`src/rtl/fetch_ctrl.sv`:
```
// fetch_ctrl -- multi-cycle instruction fetch/decode controller.
//
// Walks each instruction through FETCH, DECODE, EXEC and WB (four cycles,
// no overlap) and drives the register-file and data-memory controls
// decoded from the latched instruction register. Mode 0 halts the machine
// until the next start pulse. Mode 3 compares the two register reads into
// an equality flag, and mode 4 branches to rd1 when that flag is set.
//
// Ports
//   clk         rising-edge clock
//   rst_n       asynchronous active-low reset
//   start       one-cycle pulse, honoured only in IDLE or HALT
//   pc          instruction memory address
//   instr       instruction memory data for the current pc
//   rd1, rd2    register-file read data
//   wen         register-file write enable (WB of modes 1,2,6,7)
//   AccControl  instruction mode while DECODE/EXEC/WB, else 0
//   ra1, ra2    register-file read addresses while DECODE/EXEC/WB, else 0
//   imm         zero-extended IR[5:0]
//   mem_we      data-memory write strobe (WB of mode 5)
//   mem_re      data-memory read strobe (EXEC of mode 6)
//   done        high while halted
//   cyc_cnt     saturating count of active cycles since start
module fetch_ctrl #(
  parameter int PC_W = 10
) (
  input  logic            clk,
  input  logic            rst_n,
  input  logic            start,
  output logic [PC_W-1:0] pc,
  input  logic [8:0]      instr,
  input  logic [7:0]      rd1,
  input  logic [7:0]      rd2,
  output logic            wen,
  output logic [2:0]      AccControl,
  output logic [2:0]      ra1,
  output logic [2:0]      ra2,
  output logic [7:0]      imm,
  output logic            mem_we,
  output logic            mem_re,
  output logic            done,
  output logic [15:0]     cyc_cnt
);

  typedef enum logic [2:0] {
    IDLE   = 3'd0,
    FETCH  = 3'd1,
    DECODE = 3'd2,
    EXEC   = 3'd3,
    WB     = 3'd4,
    HALT   = 3'd5
  } state_e;

  state_e          state_q, state_d;
  logic [PC_W-1:0] pc_q, pc_d;
  logic [8:0]      ir_q, ir_d;
  logic            eq_q, eq_d;
  logic [7:0]      tgt_q, tgt_d;
  logic [15:0]     cyc_q, cyc_d;

  logic [2:0]      mode;
  logic            busy;
  logic            decoded;

  assign mode    = ir_q[8:6];
  assign busy    = (state_q == FETCH) || (state_q == DECODE) ||
                   (state_q == EXEC)  || (state_q == WB);
  // The IR only holds the current instruction from DECODE onward; in FETCH
  // it still carries the previous one, so field outputs stay quiet there.
  assign decoded = (state_q == DECODE) || (state_q == EXEC) || (state_q == WB);

  always_ff @(posedge clk or negedge rst_n) begin
    if (!rst_n) begin
      state_q <= IDLE;
      pc_q    <= '0;
      ir_q    <= '0;
      eq_q    <= 1'b0;
      tgt_q   <= '0;
      cyc_q   <= '0;
    end else begin
      state_q <= state_d;
      pc_q    <= pc_d;
      ir_q    <= ir_d;
      eq_q    <= eq_d;
      tgt_q   <= tgt_d;
      cyc_q   <= cyc_d;
    end
  end

  always_comb begin
    state_d = state_q;
    pc_d    = pc_q;
    ir_d    = ir_q;
    eq_d    = eq_q;
    tgt_d   = tgt_q;
    cyc_d   = cyc_q;

    if (busy && (cyc_q != 16'hFFFF)) begin
      cyc_d = cyc_q + 16'd1;
    end

    unique case (state_q)
      IDLE, HALT: begin
        if (start) begin
          state_d = FETCH;
          pc_d    = '0;
          cyc_d   = '0;
          eq_d    = 1'b0;
        end
      end
      FETCH: begin
        state_d = DECODE;
        ir_d    = instr;
      end
      DECODE: begin
        state_d = EXEC;
      end
      EXEC: begin
        state_d = WB;
        if (mode == 3'd3) begin
          eq_d = (rd1 == rd2);
        end
        // Branch target is captured here because rd1 is only guaranteed
        // to reflect ra1 while the instruction is being executed.
        if (mode == 3'd4) begin
          tgt_d = rd1;
        end
      end
      WB: begin
        if (mode == 3'd0) begin
          state_d = HALT;
        end else begin
          state_d = FETCH;
          pc_d    = pc_q + PC_W'(1);
          if (mode == 3'd4) begin
            if (eq_q) begin
              pc_d = PC_W'(tgt_q);
            end
            eq_d = 1'b0;
          end
        end
      end
      default: begin
        state_d = IDLE;
      end
    endcase
  end

  always_comb begin
    pc         = pc_q;
    cyc_cnt    = cyc_q;
    imm        = {2'b00, ir_q[5:0]};
    done       = (state_q == HALT);
    AccControl = decoded ? mode      : 3'd0;
    ra1        = decoded ? ir_q[5:3] : 3'd0;
    ra2        = decoded ? ir_q[2:0] : 3'd0;
    wen        = (state_q == WB) &&
                 ((mode == 3'd1) || (mode == 3'd2) || (mode == 3'd6) || (mode == 3'd7));
    mem_re     = (state_q == EXEC) && (mode == 3'd6);
    mem_we     = (state_q == WB) && (mode == 3'd5);
  end

endmodule

```
`config.mk`:
```
export PLATFORM = ihp-sg13g2
export DESIGN_NAME = fetch_ctrl
export DESIGN_NICKNAME = d
export VERILOG_FILES = /design/src/rtl/fetch_ctrl.sv
export SDC_FILE = /design/constraint.sdc
export NUM_CORES = 1
export LEC_CHECK = 0
export BUFFER_PORTS_ARGS = -buffer_cell sg13g2_buf_2
export CORE_MARGIN = 18
export CORE_UTILIZATION = 30
export DETAILED_ROUTE_END_ITERATION = 7
export REMOVE_ABC_BUFFERS = 1
export SYNTH_ARGS = -nofsm -noshare
export SYNTH_HDL_FRONTEND = slang
export SYNTH_SLANG_ARGS = --single-unit
```
`constraint.sdc`:
```
create_clock -name clk -period 1.15 [get_ports clk]
set_input_delay 0.0575 -clock clk [delete_from_list [all_inputs] [get_ports clk]]
set_output_delay 0.0575 -clock clk [all_outputs]
set_load 0.01 [all_outputs]
```
==> flow_metrics.env, run 1 <==
export IMPL_drc=0
export IMPL_finalCriticalPeriod_ns=1.10
export IMPL_avgSynthCellArea_um2=16.8
export IMPL_grt_pass1_wl_um=15300
export IMPL_r2r_slack_ns=0.05
export IMPL_cts_sinks=47
export IMPL_setup_viol=0
export IMPL_postPlaceCellArea_um2=5680
export IMPL_cts_tree="built"
export IMPL_nWellTaps=0
export IMPL_final_design_area_no_fill_um2=6120
export IMPL_firstDrtPassIters=4
export IMPL_maxCapViolations=0
export IMPL_antenna_found_initial=0
export IMPL_r2r_start="cyc_cnt[3]"
export IMPL_fillers=1007
export IMPL_clockBufferDepth=2
export IMPL_antennaDiodeCount=0
export IMPL_wl_per_cell_um=23.7
export IMPL_vdd_drop_max_v=0.0217
export IMPL_synth_yosys_seq_area_share=0.481
export IMPL_grt_pass1_vias=2439
export IMPL_io_buffers=72
export IMPL_ys_ff_latch=47
export IMPL_synth_cell_types=33
export IMPL_drive_gt1_frac=0.270
export IMPL_yosys_warnings=1
export IMPL_cts_root_buf="buf_4"
export IMPL_rsz0062_at_grt="true"
export IMPL_finalHoldViolations=0
export IMPL_p_leak_nw=628
export IMPL_worst_setup_path_start_kind="register"
export IMPL_slew_violations=0
export IMPL_clk_latency_ns=0.23
export IMPL_routed_wl_um=10000
export IMPL_wl_metal2_um=5570
export IMPL_max_slew_worst_pin_slew_ns=0.247
export IMPL_skew_ns=0.00551
export IMPL_status="finished, final reports clean"
export IMPL_cp_endpoint="cyc_cnt[14]"
export IMPL_power_density_nw_per_um2=914
export IMPL_fin_cells=423
export IMPL_areaGrowthSynthToFinish_pct=28.0
export IMPL_via_per_inst=5.59
export IMPL_slew_limit_headroom=0.901
export IMPL_rows=33
export IMPL_synth_top_area_frac=0.481
export IMPL_clk_pin_slew_ns=0.05
export IMPL_r2r_end="cyc_cnt[14]"
export IMPL_wl_metal3_um=4370
export IMPL_drv_fanout=0
export IMPL_hold_path_class="in2reg"
export IMPL_syn_inst=284
export IMPL_ios=75
export IMPL_die_w_um=162
export IMPL_post_route_period_util=0.954
export IMPL_reg2reg_depth=6
export IMPL_dr_wl_metal4_um=83
export IMPL_dieArea_um2=26300
export IMPL_grt_ovfl_total=0
export IMPL_drtAntennaViolNets=0
export IMPL_fin_nets=452
export IMPL_final_cell_mix="buf_2, buf_1, dfrbpq_1"
export IMPL_dp_cells=390
export IMPL_grt_start_max_net_pins=9
export IMPL_cpMaxStageDelayCell="and4_2"
export IMPL_vias=2363
export IMPL_fin_setup_tns_ns=0
export IMPL_gp_congestion=0.528
export IMPL_dp_final_hpwl_um=7920
export IMPL_layout_commonest_cell="buf_2"
export IMPL_worstPathMaxFanout=8
export IMPL_fp_dieH_um=162
export IMPL_track_usage=0.0510
export IMPL_synth_ff_type="dfrbpq_1"
export IMPL_worstPathArrival_ns=1.21
export IMPL_core_area_um2=15700
export IMPL_path_cells="and4_2, nand4_1, buf_4, nor2_2, nand3_1, mux2_1"
export IMPL_cp_end_kind="register"
export IMPL_initialDrtViolationCount=131
export IMPL_ctsHtreeMaxLevel=3
export IMPL_start_util=0.305
export IMPL_cp_required_ns=1.26
export IMPL_yosysTopAreaCell="dfrbpq_1"
export IMPL_crit_start="cyc_cnt[3]"
export IMPL_max_stage_delay_ns=0.21
export IMPL_fmax_mhz=912
export IMPL_synthTopCellsByArea="dfrbpq_1, mux2_1, o21ai_1, xnor2_1, nor3_1"
export IMPL_cts_buffers=9
export IMPL_setup_worst_path_class="reg2reg"
export IMPL_syn_area_um2=4780
## where the power goes
group | switching, mW | internal (mW) | total [mW]
clock network | 0.347 | 0.290 | 0.637
registers | 0.186 | 2.81 | 2.99
logic | 0.923 | 1.04 | 1.97
## registers in the layout, indices dropped and copies added, names as in the netlist
| signal | cells |
|---|---|
| pc | 10 |
| state_q | 3 |
| cyc_cnt | 16 |
| eq_q | 1 |
| ir_q | 9 |
| tgt_q | 8 |
## cells by family after synthesis
| group | count (synthesis) | synth area share |
|---|---|---|
| AOI/OAI and AO/OA | 49 | 0.0963 |
| xor gates and xnor gates | 16 | 0.0486 |
| buffers and inverters | 32 | 0.0641 |
| DFF | 47 | 0.481 |
| muxes | 19 | 0.0721 |
| other | 1 | 0.00152 |
| and+or+nand+nor | 120 | 0.236 |
## stage by stage
step / hold WS, ns / setup slack [ns] / power, mW / util
after CTS: 0.000721 / 0.000414 / 5.55 / 0.375
after floorplan: 0.153 / -0.114 / 3.99 / -
final: 0.0197 / 0.0535 / 5.60 / 0.390
after global routing: 0.00139 / -0.0276 / 5.93 / 0.390
after global placement: 0.235 / 0.0765 / 4.84 / 0.362
after detailed placement: 0.237 / 0.0203 / 4.86 / 0.362
## what timing repair did
item | 4_1_cts | 5_1_grt
pin swaps | 1 | 3
hold buffers | 2 | 6
endpoints found under the hold margin | 2 | 6
setup endpoints to repair | 9 | 24
gates resized for setup | 6 | 12
setup buffers | 3 | 12
## how the worst min path moves through the flow
stage,slack [ns],startpoint,cells after the start,endpoint
after global placement,0.24,rd1[0],3,tgt_q[0]
after global routing,0.001,instr[1],2,ir_q[1]
after floorplan,0.15,rst_n,0,cyc_cnt[0]
after CTS,0.0007,instr[3],2,ir_q[3]
after detailed placement,0.24,rd1[0],3,tgt_q[0]
final,0.02,instr[1],2,ir_q[1]
## routing by layer
layer | track usage | vias up | part of all wire
Metal4 | 0 | 0 | 0.0083
Metal5 | 0 | - | 0
Metal1 | - | 1298 | -
Metal3 | 0.0848 | 26 | 0.44
Metal2 | 0.123 | 1039 | 0.56
## Yosys cell counts, drive strengths merged (2+ instances only)
| master | number |
|---|---|
| a21oi | 16 |
| nor4 | 4 |
| xor2 | 2 |
| nand3 | 7 |
| nand2b | 6 |
| xnor2 | 14 |
| a22oi | 2 |
| inv | 11 |
| nor3 | 22 |
| dfrbpq | 47 |
| nor2b | 6 |
| and2 | 19 |
| nand2 | 16 |
| o21ai | 28 |
| nor2 | 19 |
| mux2 | 19 |
| nand4 | 8 |
| buf | 21 |
| or3 | 3 |
| a21o | 2 |
| and4 | 5 |
| and3 | 4 |
## worst max-delay path, delay by kind of cell, from the launching register on
family / cells / cell delay (ns)
AND/OR/NAND/NOR: 4 / 0.50
flip-flops: 1 / 0.20
multiplexers: 1 / 0.15
buffers and inverters: 1 / 0.13
## cell type report
type,instances,area [um^2],area share
clock inverters,1,5.44,0.000889
clock buffers,9,131,0.0213
multi-input cells,204,2190,0.358
flip-flops and latches,47,2310,0.378
tie cells,2,14.5,0.00237
inverters,11,59.9,0.00978
repair buffers,149,1410,0.230
Note: power is estimated with default switching activity, not from simulation.
==> inputs of run 2 (changes only) <==
==> constraint.sdc (replaced) <==
create_clock -name clk -period 1.42 [get_ports clk]
set_input_delay 0.071 -clock clk [delete_from_list [all_inputs] [get_ports clk]]
set_output_delay 0.071 -clock clk [all_outputs]
set_load 0.01 [all_outputs]
==> flow_metrics.env, run 2 (synthesized netlist as in run 1, its figures left out) <==
export IMPL_status="finished, final reports clean"
export IMPL_rows=33
export IMPL_largest_reg_flops=16
export IMPL_routed_wl_um=9400
export IMPL_setup_worst_path_class="reg2out"
export IMPL_wl_metal2_um=5250
export IMPL_skew_ns=0.00760
export IMPL_slew_limit_headroom=0.851
export IMPL_worstPathArrival_ns=1.23
export IMPL_cpMaxStageDelayCell="dfrbpq_1"
export IMPL_dr_wl_metal4_um=116
export IMPL_path_buf_inv=3
export IMPL_sequentialPowerShare=0.574
export IMPL_fillers=1037
export IMPL_finalHoldViolations=0
export IMPL_drive_gt1_frac=0.237
export IMPL_io_buffers=72
export IMPL_internal_power_mw=3.16
export IMPL_fp_dieH_um=162
export IMPL_wl_per_cell_um=24.7
export IMPL_wl_metal3_um=4030
export IMPL_layout_commonest_cell="buf_2"
export IMPL_drtAntennaViolNets=0
export IMPL_areaGrowthSynthToFinish_pct=17.3
export IMPL_cts_sinks=47
export IMPL_cp_top_family="buffers and inverters"
export IMPL_cpMostUsedCell="buf_1"
export IMPL_clockPowerShare=0.121
export IMPL_slew_violations=0
export IMPL_drv_fanout=0
export IMPL_worst_setup_path_start_kind="register"
export IMPL_p_comb_frac=0.305
export IMPL_cts_tree="built"
export IMPL_multiInputGateArea_um2=2170
export IMPL_post_route_period_util=0.917
export IMPL_grt_pass1_wl_um=14500
export IMPL_max_slew_worst_pin_slew_ns=0.373
export IMPL_p_leak_nw=648
export IMPL_maxCapViolations=0
export IMPL_dp_final_hpwl_um=7510
export IMPL_die_w_um=162
export IMPL_fin_nets=409
export IMPL_vias=2163
export IMPL_antennaDiodeCount=0
export IMPL_dieArea_um2=26300
export IMPL_clk_pin_slew_ns=0.05
export IMPL_fin_setup_tns_ns=0
export IMPL_finalCriticalPeriod_ns=1.30
export IMPL_ios=75
export IMPL_fmax_mhz=768
export IMPL_grt_pass1_vias=2284
export IMPL_seq_area_um2=2300
export IMPL_p_switching_mw=1.11
export IMPL_hold_path_class="in2reg"
export IMPL_path_cells="buf_1, nor2_2, nand2_2, nand2b_1, buf_1, and2_1, buf_2"
export IMPL_final_cell_mix="buf_2, dfrbpq_1, buf_1"
export IMPL_antenna_found_initial=0
export IMPL_nWellTaps=0
export IMPL_power_density_nw_per_um2=761
export IMPL_initialDrtViolationCount=98
export IMPL_clk_latency_ns=0.23
export IMPL_postPlaceCellArea_um2=5420
export IMPL_clockBufferDepth=2
export IMPL_setup_viol=0
export IMPL_start_util=0.305
export IMPL_ctsHtreeMaxLevel=3
export IMPL_vdd_drop_max_v=0.0179
export IMPL_cts_buffers=9
export IMPL_rsz0062_at_grt="false"
export IMPL_track_usage=0.0489
export IMPL_core_area_um2=15700
export IMPL_cp_required_ns=1.35
export IMPL_grt_start_max_net_pins=9
export IMPL_drc=0
export IMPL_worstPathMaxFanout=8
export IMPL_final_design_area_no_fill_um2=5610
export IMPL_p_sw_frac=0.260
export IMPL_grt_ovfl_total=0
export IMPL_cts_root_buf="buf_4"
export IMPL_via_per_inst=5.69
export IMPL_cp_end_kind="output port"
export IMPL_gp_congestion=0.527
export IMPL_firstDrtPassIters=4
export IMPL_max_stage_delay_ns=0.23
[run 2: cell count changes in the layout (fill, tap and decap cells not counted), moves of 2 or more]
| cell | change |
|---|---|
| and3_1 | +2 |
| and3_2 | -2 |
| dfrbpq_1 | +5 |
| buf_2 | -7 |
| dlygate4sd3_1 | -6 |
| dfrbpq_2 | -5 |
| buf_1 | -23 |
| buf_8 | -6 |
[run 2: power by group through the flow]
stage,logic [mW],clock network (mW),registers (mW)
2_1_floorplan,0.721,0,2.51
3_3_place_gp,1.29,0,2.47
3_5_place_dp,1.30,0,2.48
4_1_cts,1.32,0.540,2.45
5_1_grt,1.45,0.590,2.49
6_report,1.30,0.516,2.45
[run 2: through the flow]
stage	hold WS, ns	cells	setup WS [ns]	utilization	power (mW)
6_report	0.0254	380	0.118	0.358	4.27
3_5_place_dp	0.248	366	0.119	0.345	3.78
2_1_floorplan	0.167	264	0.156	-	3.23
5_1_grt	0.00540	380	0.00720	0.358	4.53
4_1_cts	0.0137	379	0.0465	0.356	4.31
3_3_place_gp	0.248	366	0.154	0.345	3.76
[run 2: layout make-up]
| type | instances | area share |
|---|---|---|
| Sequential cell | 47 | 0.411 |
| Multi-Input combinational cell | 204 | 0.388 |
| Timing Repair Buffer | 106 | 0.164 |
| Clock buffer | 9 | 0.0233 |
| Inverter | 11 | 0.0107 |
| Tie cell | 2 | 0.00259 |
| Clock inverter | 1 | 0.000971 |
[run 2: final timing paths]
kind / to / cells past startpoint / startpoint / slack (ns)
hold / removal: ir_q[0] / 2 / instr[0] / 0.03
setup reg to reg: pc[6] / 9 / state_q[0] / 0.12
max in group asynchronous: tgt_q[6] / 3 / rst_n / 0.87
hold reg to reg: cyc_cnt[3] / 2 / cyc_cnt[3] / 0.31
setup / recovery: AccControl[2] / 7 / state_q[0] / 0.12
min in group asynchronous: state_q[0] / 1 / rst_n / 0.06
[run 2: timing repair]
action	4_1_cts	5_1_grt
pin swaps	1	0
endpoints found under the hold margin	1	1
hold buffers	1	1
gates resized for setup	1	1
endpoints found under the setup margin	9	18
setup buffers	2	0
[run 2: routing by layer]
| metal | up-vias | track usage | share of wire |
|---|---|---|---|
| Metal5 | - | 0 | 0 |
| Metal4 | 0 | 0 | 0.012 |
| Metal3 | 22 | 0.0770 | 0.43 |
| Metal2 | 933 | 0.124 | 0.56 |
| Metal1 | 1208 | - | - |
